`config.mk`:
```
export PLATFORM = ihp-sg13g2
export DESIGN_NAME = ps2_rx_flat
export DESIGN_NICKNAME = d
export VERILOG_FILES = /design/src/rtl/ps2_rx_if.sv /design/src/rtl/ps2_rx.sv /design/src/flat_wrapper.sv
export SDC_FILE = /design/constraint.sdc
export NUM_CORES = 1
export LEC_CHECK = 0
export BUFFER_PORTS_ARGS = -buffer_cell sg13g2_buf_2
export CAP_MARGIN = 20
export CORE_ASPECT_RATIO = 0.75
export CORE_MARGIN = 20
export CORE_UTILIZATION = 45
export CTS_CLUSTER_DIAMETER = 150
export CTS_CLUSTER_SIZE = 5
export DETAILED_ROUTE_END_ITERATION = 6
export PLACE_DENSITY = 0.69
export SLEW_MARGIN = 20
export SYNTH_ARGS = -nofsm -noshare
export SYNTH_HDL_FRONTEND = slang
export SYNTH_SLANG_ARGS = --single-unit
```
`constraint.sdc`:
```
create_clock -name clk_core -period 4.1 [get_ports clk_core]
set_clock_uncertainty 0.2 [all_clocks]
set_input_delay 0.82 -clock clk_core [delete_from_list [all_inputs] [get_ports clk_core]]
set_output_delay 0.82 -clock clk_core [all_outputs]
set_load 0.01 [all_outputs]
```
`src/rtl/ps2_rx_if.sv`:
```
// ps2_rx_if: show-ahead byte read port of the PS/2 receiver FIFO
interface ps2_rx_if;
    logic [7:0] rd_data;
    logic       rd_valid;
    logic       rd_ready;
    modport master (output rd_data, output rd_valid, input rd_ready);
    modport slave (input rd_data, input rd_valid, output rd_ready);
endinterface

```
`src/rtl/ps2_rx.sv`:
```
// ps2_rx: PS/2 device-to-host receiver with clock glitch filter, frame timeout and show-ahead byte FIFO
module ps2_rx #(
    parameter int FILTER_CYCLES  = 4,
    parameter int TIMEOUT_CYCLES = 2000,
    parameter int FIFO_AW        = 3
) (
    input  logic     clk_core,
    input  logic     reset,
    input  logic     ps2_clk,
    input  logic     ps2_data,
    input  logic     inhibit,
    input  logic     clr_err,
    output logic     parity_err,
    output logic     framing_err,
    output logic     overflow,
    ps2_rx_if.master rd
);
    localparam int FW = $clog2(FILTER_CYCLES + 1);
    localparam int TW = $clog2(TIMEOUT_CYCLES + 1);

    typedef enum logic [1:0] {IDLE, DATA, PARITY, STOP} state_t;

    state_t               state_q, state_d;
    logic [1:0]           clk_sync, dat_sync;
    logic                 clean_clk, accept, fall, dat, timeout;
    logic [FW-1:0]        flt_cnt;
    logic [TW-1:0]        tmo_cnt;
    logic [2:0]           bit_q, bit_d;
    logic [7:0]           sh_q, sh_d;
    logic                 par_q, par_d;
    logic                 push, set_par, set_frm;
    logic [7:0]           mem [2**FIFO_AW];
    logic [FIFO_AW:0]     wp, rp;
    logic                 empty, full, pop, wr;

    assign dat     = dat_sync[1];
    assign accept  = clk_sync[1] != clean_clk && flt_cnt == FW'(FILTER_CYCLES - 1);
    assign fall    = accept && clean_clk;
    assign timeout = state_q != IDLE && tmo_cnt == TW'(TIMEOUT_CYCLES);

    always_ff @(posedge clk_core) begin
        if (reset) begin
            clk_sync  <= 2'b11;
            dat_sync  <= 2'b11;
            clean_clk <= 1'b1;
            flt_cnt   <= '0;
            tmo_cnt   <= '0;
            state_q   <= IDLE;
            bit_q     <= '0;
            sh_q      <= '0;
            par_q     <= 1'b0;
        end else begin
            clk_sync  <= {clk_sync[0], ps2_clk};
            dat_sync  <= {dat_sync[0], ps2_data};
            clean_clk <= accept ? clk_sync[1] : clean_clk;
            flt_cnt   <= (clk_sync[1] == clean_clk || accept) ? '0 : flt_cnt + 1'b1;
            tmo_cnt   <= (state_d == IDLE || fall) ? '0 : tmo_cnt + 1'b1;
            state_q   <= state_d;
            bit_q     <= bit_d;
            sh_q      <= sh_d;
            par_q     <= par_d;
        end
    end

    // inhibit outranks timeout, which outranks a coincident fall
    always_comb begin
        state_d = state_q;
        bit_d   = bit_q;
        sh_d    = sh_q;
        par_d   = par_q;
        push    = 1'b0;
        set_par = 1'b0;
        set_frm = 1'b0;
        if (inhibit) begin
            state_d = IDLE;
            bit_d   = '0;
        end else if (timeout) begin
            state_d = IDLE;
            bit_d   = '0;
            set_frm = 1'b1;
        end else if (fall) begin
            case (state_q)
                IDLE: begin
                    state_d = dat ? IDLE : DATA;
                    bit_d   = '0;
                end
                DATA: begin
                    sh_d    = {dat, sh_q[7:1]};
                    bit_d   = bit_q + 1'b1;
                    state_d = bit_q == 3'd7 ? PARITY : DATA;
                end
                PARITY: begin
                    par_d   = dat;
                    state_d = STOP;
                end
                STOP: begin
                    state_d = IDLE;
                    push    = dat && ^{sh_q, par_q};
                    set_par = dat && !(^{sh_q, par_q});
                    set_frm = !dat;
                end
            endcase
        end
    end

    assign empty       = wp == rp;
    assign full        = wp[FIFO_AW] != rp[FIFO_AW] && wp[FIFO_AW-1:0] == rp[FIFO_AW-1:0];
    assign pop         = rd.rd_ready && !empty;
    assign wr          = push && (!full || pop);
    assign rd.rd_valid = !empty;
    assign rd.rd_data  = mem[rp[FIFO_AW-1:0]];

    always_ff @(posedge clk_core) begin
        if (wr) mem[wp[FIFO_AW-1:0]] <= sh_q;
    end

    always_ff @(posedge clk_core) begin
        if (reset) begin
            wp          <= '0;
            rp          <= '0;
            parity_err  <= 1'b0;
            framing_err <= 1'b0;
            overflow    <= 1'b0;
        end else begin
            wp          <= wr ? wp + 1'b1 : wp;
            rp          <= pop ? rp + 1'b1 : rp;
            parity_err  <= set_par || (parity_err && !clr_err);
            framing_err <= set_frm || (framing_err && !clr_err);
            overflow    <= (push && full && !pop) || (overflow && !clr_err);
        end
    end
endmodule

```
`src/flat_wrapper.sv`:
```
// flat-port wrapper written by rule: the top's interface ports become plain ports
module ps2_rx_flat 
#(
    parameter int FILTER_CYCLES  = 4,
    parameter int TIMEOUT_CYCLES = 2000,
    parameter int FIFO_AW        = 3
)
  (clk_core, reset, ps2_clk, ps2_data, inhibit, clr_err, parity_err, framing_err, overflow, rd_rd_data, rd_rd_valid, rd_rd_ready);
  ps2_rx_if rd_i ();
  input  logic clk_core;
  input  logic reset;
  input  logic ps2_clk;
  input  logic ps2_data;
  input  logic inhibit;
  input  logic clr_err;
  output logic parity_err;
  output logic framing_err;
  output logic overflow;
  output wire logic [$bits(rd_i.rd_data)-1:0] rd_rd_data;
  output wire logic [$bits(rd_i.rd_valid)-1:0] rd_rd_valid;
  input wire logic [$bits(rd_i.rd_ready)-1:0] rd_rd_ready;
  assign rd_rd_data = rd_i.rd_data;
  assign rd_rd_valid = rd_i.rd_valid;
  assign rd_i.rd_ready = rd_rd_ready;
  ps2_rx #(.FILTER_CYCLES(FILTER_CYCLES), .TIMEOUT_CYCLES(TIMEOUT_CYCLES), .FIFO_AW(FIFO_AW)) u_core (.clk_core(clk_core), .reset(reset), .ps2_clk(ps2_clk), .ps2_data(ps2_data), .inhibit(inhibit), .clr_err(clr_err), .parity_err(parity_err), .framing_err(framing_err), .overflow(overflow), .rd(rd_i));
endmodule
```
# Word-level counts from Yosys, hierarchy flattened
# Memory sizes are Yosys's and may differ from the RTL's. A register that Yosys moved wholly into a read port is not among the register bits.
# Cells that the tools add are included.
# word_totals
regBits	44
ram_bits	64
n_memories	1
# memory_table
memory	words	width	read_ports	rd_clocked_by_memory_dff	wr	line	text
u_core.mem	8	8	1	1	1	ps2_rx.sv:32	logic [7:0] mem [2**FIFO_AW];
# op_classes
n_addsub	5
eq_ne	11
muxes	23
bitwise	2
n_reduce_logical	36
# op_table
op	n
two-way mux 1 bit	15
logical AND 1 bit	13
adder 11 x 1 -> 11 bit (second input constant)	1
equality test 11 bit (second input constant)	1
XOR reduction 9 bit	1
adder 4 x 1 -> 4 bit (second input constant)	2
two-way mux 2 bit	4
case mux 2 bit (4 select lines)	1
AND reduction 4 bit	2
adder 3 x 1 -> 3 bit (second input constant)	2
logical NOT 1 bit	6
logical OR 1 bit	6
two-way mux 3 bit	2
case mux 3 bit (2 select lines)	1
equality test 2 bit (second input constant)	2
equality test 4 bit	1
logical NOT 2 bit	2
nonzero test 2 bit	2
OR reduction 2 bit	2
equality test 3 x 2 -> 1 bit (second input constant)	1
equality test 3 bit	1
equality test 3 bit (second input constant)	1
OR reduction 3 bit	1
equality test 2 x 1 -> 1 bit (second input constant)	1
4 further kinds	6

# Logic depth before layout (Yosys ltp)
# Gate-level depths: netlist (run 1).
# logic_depth
word_depth	9
mapped_depth	10
mapped_depth_nobuf	6

# Least setup slack after synthesis (run 1)
# Ideal clock, no wire load.
# synth_timing
path_kind	register -> output
startpoint	register with a tool-made name
endpoint	output port rd_rd_data[0]
arrival_time_ns	1.069
t_required_ns	3.080
path_slack_ns	2.011
path_stages_with_launch	5
n_path_buf	2
path_cell_list	dfrbpq_1 > buf_1 > buf_2 > mux4_1 > mux2_1
# synth_lines
item	line	text
end, declared	flat_wrapper.sv:19	output wire logic [$bits(rd_i.rd_data)-1:0] rd_rd_data;

==> results of run 1 <==
[final cells by class]
class                   count  area [um2]
clock inverters             1       5.443
repair buffers             43       344.7
flip-flops and latches    111        5438
fillers                  1066        9235
multi-input cells         272        3763
tie cells                 111       805.6
clock buffers              17       749.3
inverters                   7       38.10
[cell usage in the layout (no fill, tap or decap), types with 3 or more instances in the layout]
cell type,instances
nand3b_1,3
xnor2_1,18
buf_1,25
inv_1,8
mux2_1,76
nand2b_1,6
nor3_1,7
nor2b_1,4
a21oi_1,20
tiehi,111
buf_16,16
nor2_1,34
nand3_1,15
buf_2,18
nand4_1,12
a21o_1,3
xor2_1,9
dfrbpq_1,111
or2_1,9
nand2_1,25
mux4_1,16
[state kept, by name (all words and copies together), names as in the netlist, named ones only]
| register | flops |
|---|---|
| u_core.mem | 64 |
| u_core.tmo_cnt | 11 |
| u_core.sh_q | 8 |
| u_core.rp | 4 |
| u_core.wp | 4 |
| u_core.bit_q | 3 |
| u_core.flt_cnt | 3 |
| u_core.clk_sync | 2 |
| u_core.dat_sync | 2 |
| u_core.state_q | 2 |
| u_core.clean_clk | 1 |
| u_core.framing_err | 1 |
| u_core.overflow | 1 |
| u_core.par_q | 1 |
| u_core.parity_err | 1 |
[worst max-delay path by stage]
stage                  start                to  depth (start not counted)
finish              register     rd_rd_data[1]                          4
floorplan           register     rd_rd_data[0]                          4
global placement     inhibit  u_core.mem[0][1]                          6
global route        register     rd_rd_data[0]                          4
detailed placement   inhibit  u_core.mem[0][0]                          6
CTS                 register     rd_rd_data[0]                          4
[kinds of logic after synthesis]
logic type / share of synthesized area [%]
xor+xnor: 4.081
buf+inv: 4.119
compound gates: 2.909
other cells: 0.07557
flops: 56.62
simple gates: 11.49
mux: 20.71
[synth_stat cells, types with 9 or more instances]
| cell type | instances | share of area [%] |
|---|---|---|
| xnor2_1 | 18 | 2.7 |
| mux2_1 | 76 | 14 |
| nand4_1 | 12 | 1.4 |
| xor2_1 | 9 | 1.4 |
| or2_1 | 9 | 0.85 |
| mux4_1 | 16 | 6.3 |
| buf_1 | 24 | 1.8 |
| nand3_1 | 15 | 1.4 |
| nor2_1 | 34 | 2.6 |
| nand2_1 | 25 | 1.9 |
| a21oi_1 | 20 | 1.9 |
| dfrbpq_1 | 111 | 57 |
[report_power, final]
group	internal [W]	total, W	switching (W)
clock network	0.000584	0.000878	0.000293
registers	0.00146	0.00146	0.000000848
logic	0.00000347	0.0000209	0.0000174
[critical path: stages (launching register included)]
cell,delay [ns]
dfrbpq_1,0.37
buf_1,0.39
mux4_1,0.33
mux2_1,0.12
buf_2,0.09
[per-layer routing]
layer	up-vias	GRT usage (%)
Metal5	-	0
Metal1	1751	-
Metal2	1387	11.89
Metal3	25	10.05
Metal4	0	0
[through the flow]
step	area [um2]	power (W)	instances	utilization [%]	hold slack (ns)
after global placement	10390	0.001496	544	50.98	0.05797
final	11140	0.002362	562	54.68	0.07358
after global routing	11140	0.002419	562	54.68	0.08815
after floorplan	10400	0.001492	539	-	0.04926
after CTS	11140	0.002380	562	54.68	0.07806
after detailed placement	10390	0.001496	544	50.98	0.06971
==> out/summary.txt, run 1 <==
Run status = complete, but fails checks
Failing checks = fanout limit
CTS root buf = buf_8
Sequential-to-total area share from yosys stat = 56.62%
Die area = 34750 um2
Die width = 208.7 um
Fin crit period = 2.617 ns
Detailed placement HPWL = 10080 um
Routed len/inst = 24.09 um
Inserted Clock Buffers = 17
Syn Std Cell Area = 9604 um2
DR WL Metal4 = 98 um
RSZ-0062 raised after global routing = false
Crit-path max FO = 8
Worst hold start = u_core.flt_cnt[2]
Nature of the critical path startpoint = register
First-pass GRT wire length = 22020 um
Kind of critical path = register to output port
Vias in the first global route = 3513
# IOs = 19
Arrival time of the worst setup path = 1.60 ns
Worst setup margin = 1.483 ns
CTS max path bufs = 2
Final setup vio count = 0
HP Class = register to register
Syn Area/Cell = 22.39 um2
Pwr Density = 211.9 nW/um2
Post_cts resized = 0
Crit end category = output port
Ys Warns = 1
# clock sinks = 111
DRT Metal2 WL = 6807 um
Drt pass-1 iters = 4
Main flop type after synthesis = dfrbpq_1
R2r worst-path depth = 6
Routed Antenna Nets = 0
Crit share post-route = 63.82%
Worst rel slew slack = 67.09%
Post-synthesis cell count = 429
Initial Utilization = 47.12%
RD Place Congestion = 0.4719
Row Count = 32
Worst setup slack after placement = 1.421 ns
# Taps = 0
Worst R2R Setup Slack = 1.79 ns
Metal3 wire len = 6629 um
Worst slew pin tran = 0.8252 ns
Hold Vio Cnt, Final = 0
FF-to-FF End = u_core.mem[0][2]
Largest net degree at the start of global routing = 17
Worst Hold Path EP = u_core.flt_cnt[2]
Clk slew on worst S/H paths = 0.03 ns
Initial antenna violation count = 0
Worst reg2reg startpoint = u_core.flt_cnt[0]
Die height = 166.5 um
Initial DRC count = 127
Library cells used by synthesis = 33
Area grow syn2layout = 16.04%
CTS Hold Bufs = 0
Overflow after GRT = 0
H-tree depth = 4
Residual DRC count = 0
Final WL = 13540 um
#FFs+latches synth = 111
Max cap viols = 0
Port Buffer Count = 18
Max layer used = Metal4
Worst Path Required = 3.08 ns
Number of post-CTS setup repair buffers = 0
Antenna diodes = 0
Area of the core = 20380 um2
Slew Viols, Final = 0
CTS tree = done
Worst Hold Path Cells = 2
Total number of vias = 3163
Share of cells above drive strength 1 = 6.584%
Vias per inst = 5.628
FMAX = 382.2 MHz
Nets@finish = 570
Max-fanout violation count = 1
GRT Resource Usage Total = 5.457%
Clock latency on the worst-skew pair = 0.30 ns
Maximum vdd drop = 0.001938 V
Setup TNS Final = 0 ns
Lkg Pwr = 639.3 nW
Power figures use the tool's default switching activity.
==> inputs of run 2 (changes only) <==
Settings changed: ABC_AREA from default to 1, PLACE_DENSITY 0.69 to 0.71.
Clock period 4.1 ns to 2.16 ns, I/O delays scaled along.
==> run 2 against run 1 <==
The flow still finishes with violations (fanout limit). Synthesized cell count is 56% higher. Via count is 44% higher. Global-route usage is 1.5 points higher. Clock-buffer cell count stayed put. Final cell count is 46% higher. Worst setup slack worse by 1.4 ns. Critical endpoint is now rd_rd_data[3].
==> out/summary.txt, run 2 <==
Worst setup slack after placement = 0.1920 ns
Kind of critical path = register to output port
# IOs = 19
Clock share of power = 37.2%
Pwr Density = 376.7 nW/um2
Synth area leaders = dfrbpq_1 (53%), nand2_1 (11%), o21ai_1 (6.4%)
Worst Hold Path Cells = 1
CTS tree = done
HP Class = register to register
Post-synthesis cell count = 668
Crit share post-route = 95.14%
Max cap viols = 0
Die height = 170.9 um
Largest net degree at the start of global routing = 17
Hold Vio Cnt, Final = 0
Routed len/inst = 21.68 um
Max-fanout violation count = 1
Library cells used by synthesis = 30
Max FFs per register = 64
Metal3 wire len = 8687 um
CTS Hold Bufs = 0
RD Place Congestion = 0.4806
Setup TNS Final = 0 ns
Slew Viols, Final = 0
Drt pass-1 iters = 4
Initial DRC count = 211
Synth top area share = 52.91%
Maximum vdd drop = 0.04290 V
Worst rel slew slack = 89.31%
Largest area contributor in the netlist = dfrbpq_1
Cell Int Power = 0.003894 W
Initial antenna violation count = 0
Overflow after GRT = 0
Logic pwr share = 0.9%
Die width = 214.5 um
# clock sinks = 111
#FFs+latches synth = 111
Run status = complete, but fails checks
Detailed placement HPWL = 13780 um
Clock latency on the worst-skew pair = 0.30 ns
Fin crit period = 2.055 ns
Worst R2R Setup Slack = 0.29 ns
Commonest non-fill, non-tap cells in the layout = nand2_1 (155), dfrbpq_1 (111), tiehi (111)
Nets@finish = 831
CTS root buf = buf_8
Syn Area/Cell = 15.38 um2
FMAX = 486.6 MHz
# Taps = 0
Area of the core = 21730 um2
Worst setup margin = 0.1049 ns
Flop pwr share = 61.8%
Failing checks = fanout limit
Fin cells = 823
DRT Metal2 WL = 8852 um
Crit-path max FO = 8
Final setup vio count = 0
Most common cell after layout, fill and taps aside = nand2_1
Post-synth top cells = nand2_1 (155), dfrbpq_1 (111), o21ai_1 (72)
Most frequent cell after synthesis = nand2_1
Worst Hold Path EP = u_core.clk_sync[1]
Clk slew on worst S/H paths = 0.03 ns
Final WL = 17850 um
Area grow syn2layout = 16.03%
Routed Antenna Nets = 0
Max layer used = Metal4
Cells after DPL = 803
Sw frac = 13.31%
Die area = 36650 um2
R2r worst-path depth = 13
H-tree depth = 4
Port Buffer Count = 18
Main flop type after synthesis = dfrbpq_1
Antenna diodes = 0
Worst reg2reg startpoint = u_core.flt_cnt[0]
Arrival time of the worst setup path = 1.42 ns
Residual DRC count = 0
Switching power = 0.0005981 W
Crit end category = output port
Sequential-to-total area share from yosys stat = 52.91%
Ys Warns = 1
Worst slew pin tran = 0.2680 ns
Total number of vias = 4562
Row Count = 33
CTS max path bufs = 2
GRT Resource Usage Total = 6.931%
Lkg Pwr = 664.9 nW
Worst Path Required = 1.53 ns
Vias in the first global route = 4763
Inserted Clock Buffers = 17
Syn Std Cell Area = 10280 um2
Initial Utilization = 47.28%
Worst hold start = u_core.clk_sync[0]
First-pass GRT wire length = 29180 um
Vias per inst = 5.543
DR WL Metal4 = 305 um
FF-to-FF End = u_core.mem[2][0]
Final core occ = 54.86%
RSZ-0062 raised after global routing = false
Share of cells above drive strength 1 = 6.804%
Nature of the critical path startpoint = register
run 2: cell count changes after synthesis, sizes merged, moves of 16 or more:
| cell | before | now |
|---|---|---|
| nand2 | 25 | 156 |
| o21ai | 1 | 72 |
| mux2 | 76 | 8 |
| nand3 | 15 | 67 |
| inv | 7 | 52 |
| a21oi | 20 | 36 |
| mux4 | 16 | 0 |
run 2: repair_timing:
action / CTS / global route
setup buffers: 0 / 2
endpoints found under the setup margin: 0 / 12
gates resized for setup: 0 / 5
run 2: power groups by stage:
stage          clock (W)  combinational [W]  sequential, W
2_1_floorplan          0          0.0000306        0.00280
3_3_place_gp           0          0.0000375        0.00280
3_5_place_dp           0          0.0000378        0.00280
4_1_cts          0.00170          0.0000379        0.00278
5_1_grt          0.00177          0.0000499        0.00278
6_report         0.00167          0.0000423        0.00278
run 2: through the flow:
step	total power [W]	hold slack, ns	instance area [um2]
2_1_floorplan	0.002833	0.04560	11080
3_3_place_gp	0.002840	0.05422	11140
3_5_place_dp	0.002841	0.05698	11140
4_1_cts	0.004516	0.06549	11890
5_1_grt	0.004596	0.06679	11920
6_report	0.004492	0.06345	11920
run 2: cell type report:
class | instances | area [um2]
Inverter | 52 | 303.0
Tie cell | 111 | 805.6
Timing Repair Buffer | 78 | 642.3
Multi-Input combinational cell | 453 | 3981
Fill cell | 1223 | 9810
Sequential cell | 111 | 5438
Clock inverter | 1 | 5.443
Clock buffer | 17 | 749.3
run 2: critical path: stages (launching register included):
cell,delay (ns)
dfrbpq_1,0.25
buf_2,0.19
buf_1,0.17
nor2_1,0.07
o21ai_1,0.21
mux2_1,0.15
buf_2,0.09
run 2: logic make-up after synthesis:
logic type	Yosys count	synth area share [%]
flip-flops	111	52.91
multiplexers	8	1.412
other	1	0.07062
AO/OA/AOI/OAI	111	9.975
buffers and inverters	103	8.280
AND/OR/NAND/NOR	314	24.52
XOR/XNOR	20	2.825
run 2: metal layers:
metal	up-vias	GRT usage [%]
Metal5	-	0
Metal1	2458	-
Metal2	2021	15.85
Metal3	83	12.23
Metal4	0	0
run 2: how the worst max path moves through the flow:
stage	start	to	slack (ns)	cells past startpoint
3_5_place_dp	u_core.flt_cnt[0]	u_core.mem[2][0]	0.19	12
5_1_grt	register	rd_rd_data[0]	0.001	8
3_3_place_gp	u_core.flt_cnt[0]	u_core.mem[6][0]	0.26	12
6_report	register	rd_rd_data[3]	0.10	6
4_1_cts	register	rd_rd_data[5]	0.01	8
2_1_floorplan	u_core.flt_cnt[0]	u_core.mem[1][6]	0.57	14
==> inputs of run 3 (changes only) <==
Settings changed: MAX_ROUTING_LAYER from default to Metal4.
Clock period 2.16 ns to 1.7 ns, I/O delays scaled along.
==> run 3 against run 2 <==
The flow finishes with violations (fanout limit, setup timing). Clock power grew 28%. Via count grew 4.1%. Critical path depth grew 2. Worst setup slack lost 0.17 ns. Final area grew 7.7%. Final cell count grew 4.5%. Worst hold slack lost 0.038 ns. Wire length grew 5.6%. Die area is the same. Core utilization grew 4.2 points. Global-route usage grew 2.7 points. First-iteration DRC count shrank 12%. Critical endpoint is now rd_rd_data[1].
==> out/summary.txt, run 3 (same netlist as run 2, synthesis figures left out) <==
Sw frac = 13.37%
Most common cell after layout, fill and taps aside = nand2_1
Worst Hold Path Cells = 2
Worst Path Required = 1.16 ns
Slew Viols, Final = 0
FMAX = 568.1 MHz
Share of cells above drive strength 1 = 16.16%
# clock sinks = 111
Lkg Pwr = 638.3 nW
Hold Vio Cnt, Final = 0
Initial Utilization = 47.28%
Overflow after GRT = 0
First-pass GRT wire length = 29430 um
Kind of critical path = register to output port
Smallest hold slack = 0.02558 ns
Fin cells = 860
Vias per inst = 5.520
Die width = 214.5 um
Clock latency on the worst-skew pair = 0.30 ns
Commonest non-fill, non-tap cells in the layout = nand2_1 (116), tiehi (111), dfrbpq_1 (105)
Maximum vdd drop = 0.007887 V
Initial DRC count = 186
Worst rel slew slack = 86.59%
Area of the core = 21730 um2
Critical path's largest stage delay = 0.21 ns
Max-fanout violation count = 1
RSZ-0062 raised after global routing = true
Run status = complete, but fails checks
Nets@finish = 868
Max cap viols = 0
Max FFs per register = 64
# Taps = 0
FF-to-FF End = u_core.mem[2][4]
Area grow syn2layout = 25.00%
CP max stage cell = dfrbpq_2
Crit path cell chain = inv_4 -> buf_16 -> buf_2 -> a21oi_1 -> o21ai_1 -> o21ai_1 -> mux2_1 -> buf_2
Crit-path max FO = 8
Switching power = 0.0007641 W
Worst R2R Setup Slack = 0.02 ns
Port Buffer Count = 18
Row Count = 33
Total number of vias = 4747
Routed len/inst = 21.92 um
Clock share of power = 37.3%
CTS tree = done
Failing checks = fanout limit, setup timing
# IOs = 19
Antenna diodes = 0
Fin crit period = 1.760 ns
Cells after DPL = 829
Worst Hold Path EP = u_core.parity_err
H-tree depth = 4
Flop pwr share = 61.8%
CTS root buf = buf_8
Die height = 170.9 um
Routed Antenna Nets = 0
Final Total Pwr = 0.005715 W
Drt pass-1 iters = 5
Final setup vio count = 6
Nature of the critical path startpoint = register
Metal3 wire len = 8687 um
Initial antenna violation count = 0
Worst hold start = reset
Final WL = 18850 um
DRT Metal2 WL = 9560 um
CTS max path bufs = 2
Inserted Clock Buffers = 17
Logic pwr share = 1.0%
Vias in the first global route = 4869
Detailed placement HPWL = 14180 um
Die area = 36650 um2
Crit share post-route = 103.5%
GRT Resource Usage Total = 9.613%
Worst slew pin tran = 0.3364 ns
Residual DRC count = 0
Largest net degree at the start of global routing = 17
Worst reg2reg startpoint = u_core.flt_cnt[1]
Final core occ = 59.10%
DR WL Metal4 = 599 um
Cell Int Power = 0.004950 W
Worst setup margin = -0.06022 ns
Pwr Density = 444.9 nW/um2
Crit end category = output port
RD Place Congestion = 0.5920
HP Class = input port to register
R2r worst-path depth = 14
Clk slew on worst S/H paths = 0.03 ns
Arrival time of the worst setup path = 1.22 ns
-- run 3: worst max-delay path by stage --
stage	startpoint	to	cells past startpoint
final	register	rd_rd_data[1]	8
after global routing	register	rd_rd_data[1]	8
after CTS	register	rd_rd_data[2]	7
after detailed placement	u_core.flt_cnt[0]	u_core.mem[7][7]	12
after global placement	u_core.flt_cnt[0]	u_core.mem[5][5]	12
after floorplan	u_core.flt_cnt[0]	u_core.mem[1][6]	14
-- run 3: what timing repair did --
item / 4_1_cts / 5_1_grt
gates resized for setup: 20 / 83
endpoints found under the setup margin: 54 / 84
hold endpoints to repair: 2 / 0
setup buffers: 2 / 10
hold buffers: 2 / 0
pin swaps: 9 / 42
-- run 3: power groups by stage --
stage | Combinational [W] | Sequential, W | Clock [W]
4_1_cts | 0.0000519 | 0.00353 | 0.00216
3_5_place_dp | 0.0000491 | 0.00356 | 0
3_3_place_gp | 0.0000481 | 0.00356 | 0
5_1_grt | 0.0000667 | 0.00353 | 0.00225
6_report | 0.0000565 | 0.00353 | 0.00213
2_1_floorplan | 0.0000388 | 0.00356 | 0
-- run 3: area by class of cell --
class                   instances  area (um2)
multi-input cells             453        4151
clock inverters                 1       5.443
fillers                      1121        8889
repair buffers                115        1364
clock buffers                  17       749.3
flip-flops and latches        111        5449
tie cells                     111       805.6
inverters                      52       321.1
-- run 3: layer usage --
metal	track usage (%)	part of all wire, %	vias up
Metal4	0.03674	3.2	0
Metal1	-	-	2518
Metal3	12.12	46	124
Metal2	15.95	51	2105
Metal5	-	0	-
-- run 3: through the flow --
step / instance area, um2 / TNS [ns] / setup WS [ns]
2_1_floorplan: 11080 / 0 / 0.1051
3_3_place_gp: 11450 / 0 / 0.01051
3_5_place_dp: 11450 / -0.9032 / -0.07074
4_1_cts: 12330 / -0.3286 / -0.05667
5_1_grt: 12850 / -3.740 / -0.1443
6_report: 12850 / -0.1193 / -0.06022
-- run 3: worst max-delay path, delay by kind of cell (launching register included) --
family | cells | cell delay, ns
flops | 1 | 0.21
buf+inv | 4 | 0.31
compound gates | 3 | 0.29
mux | 1 | 0.12
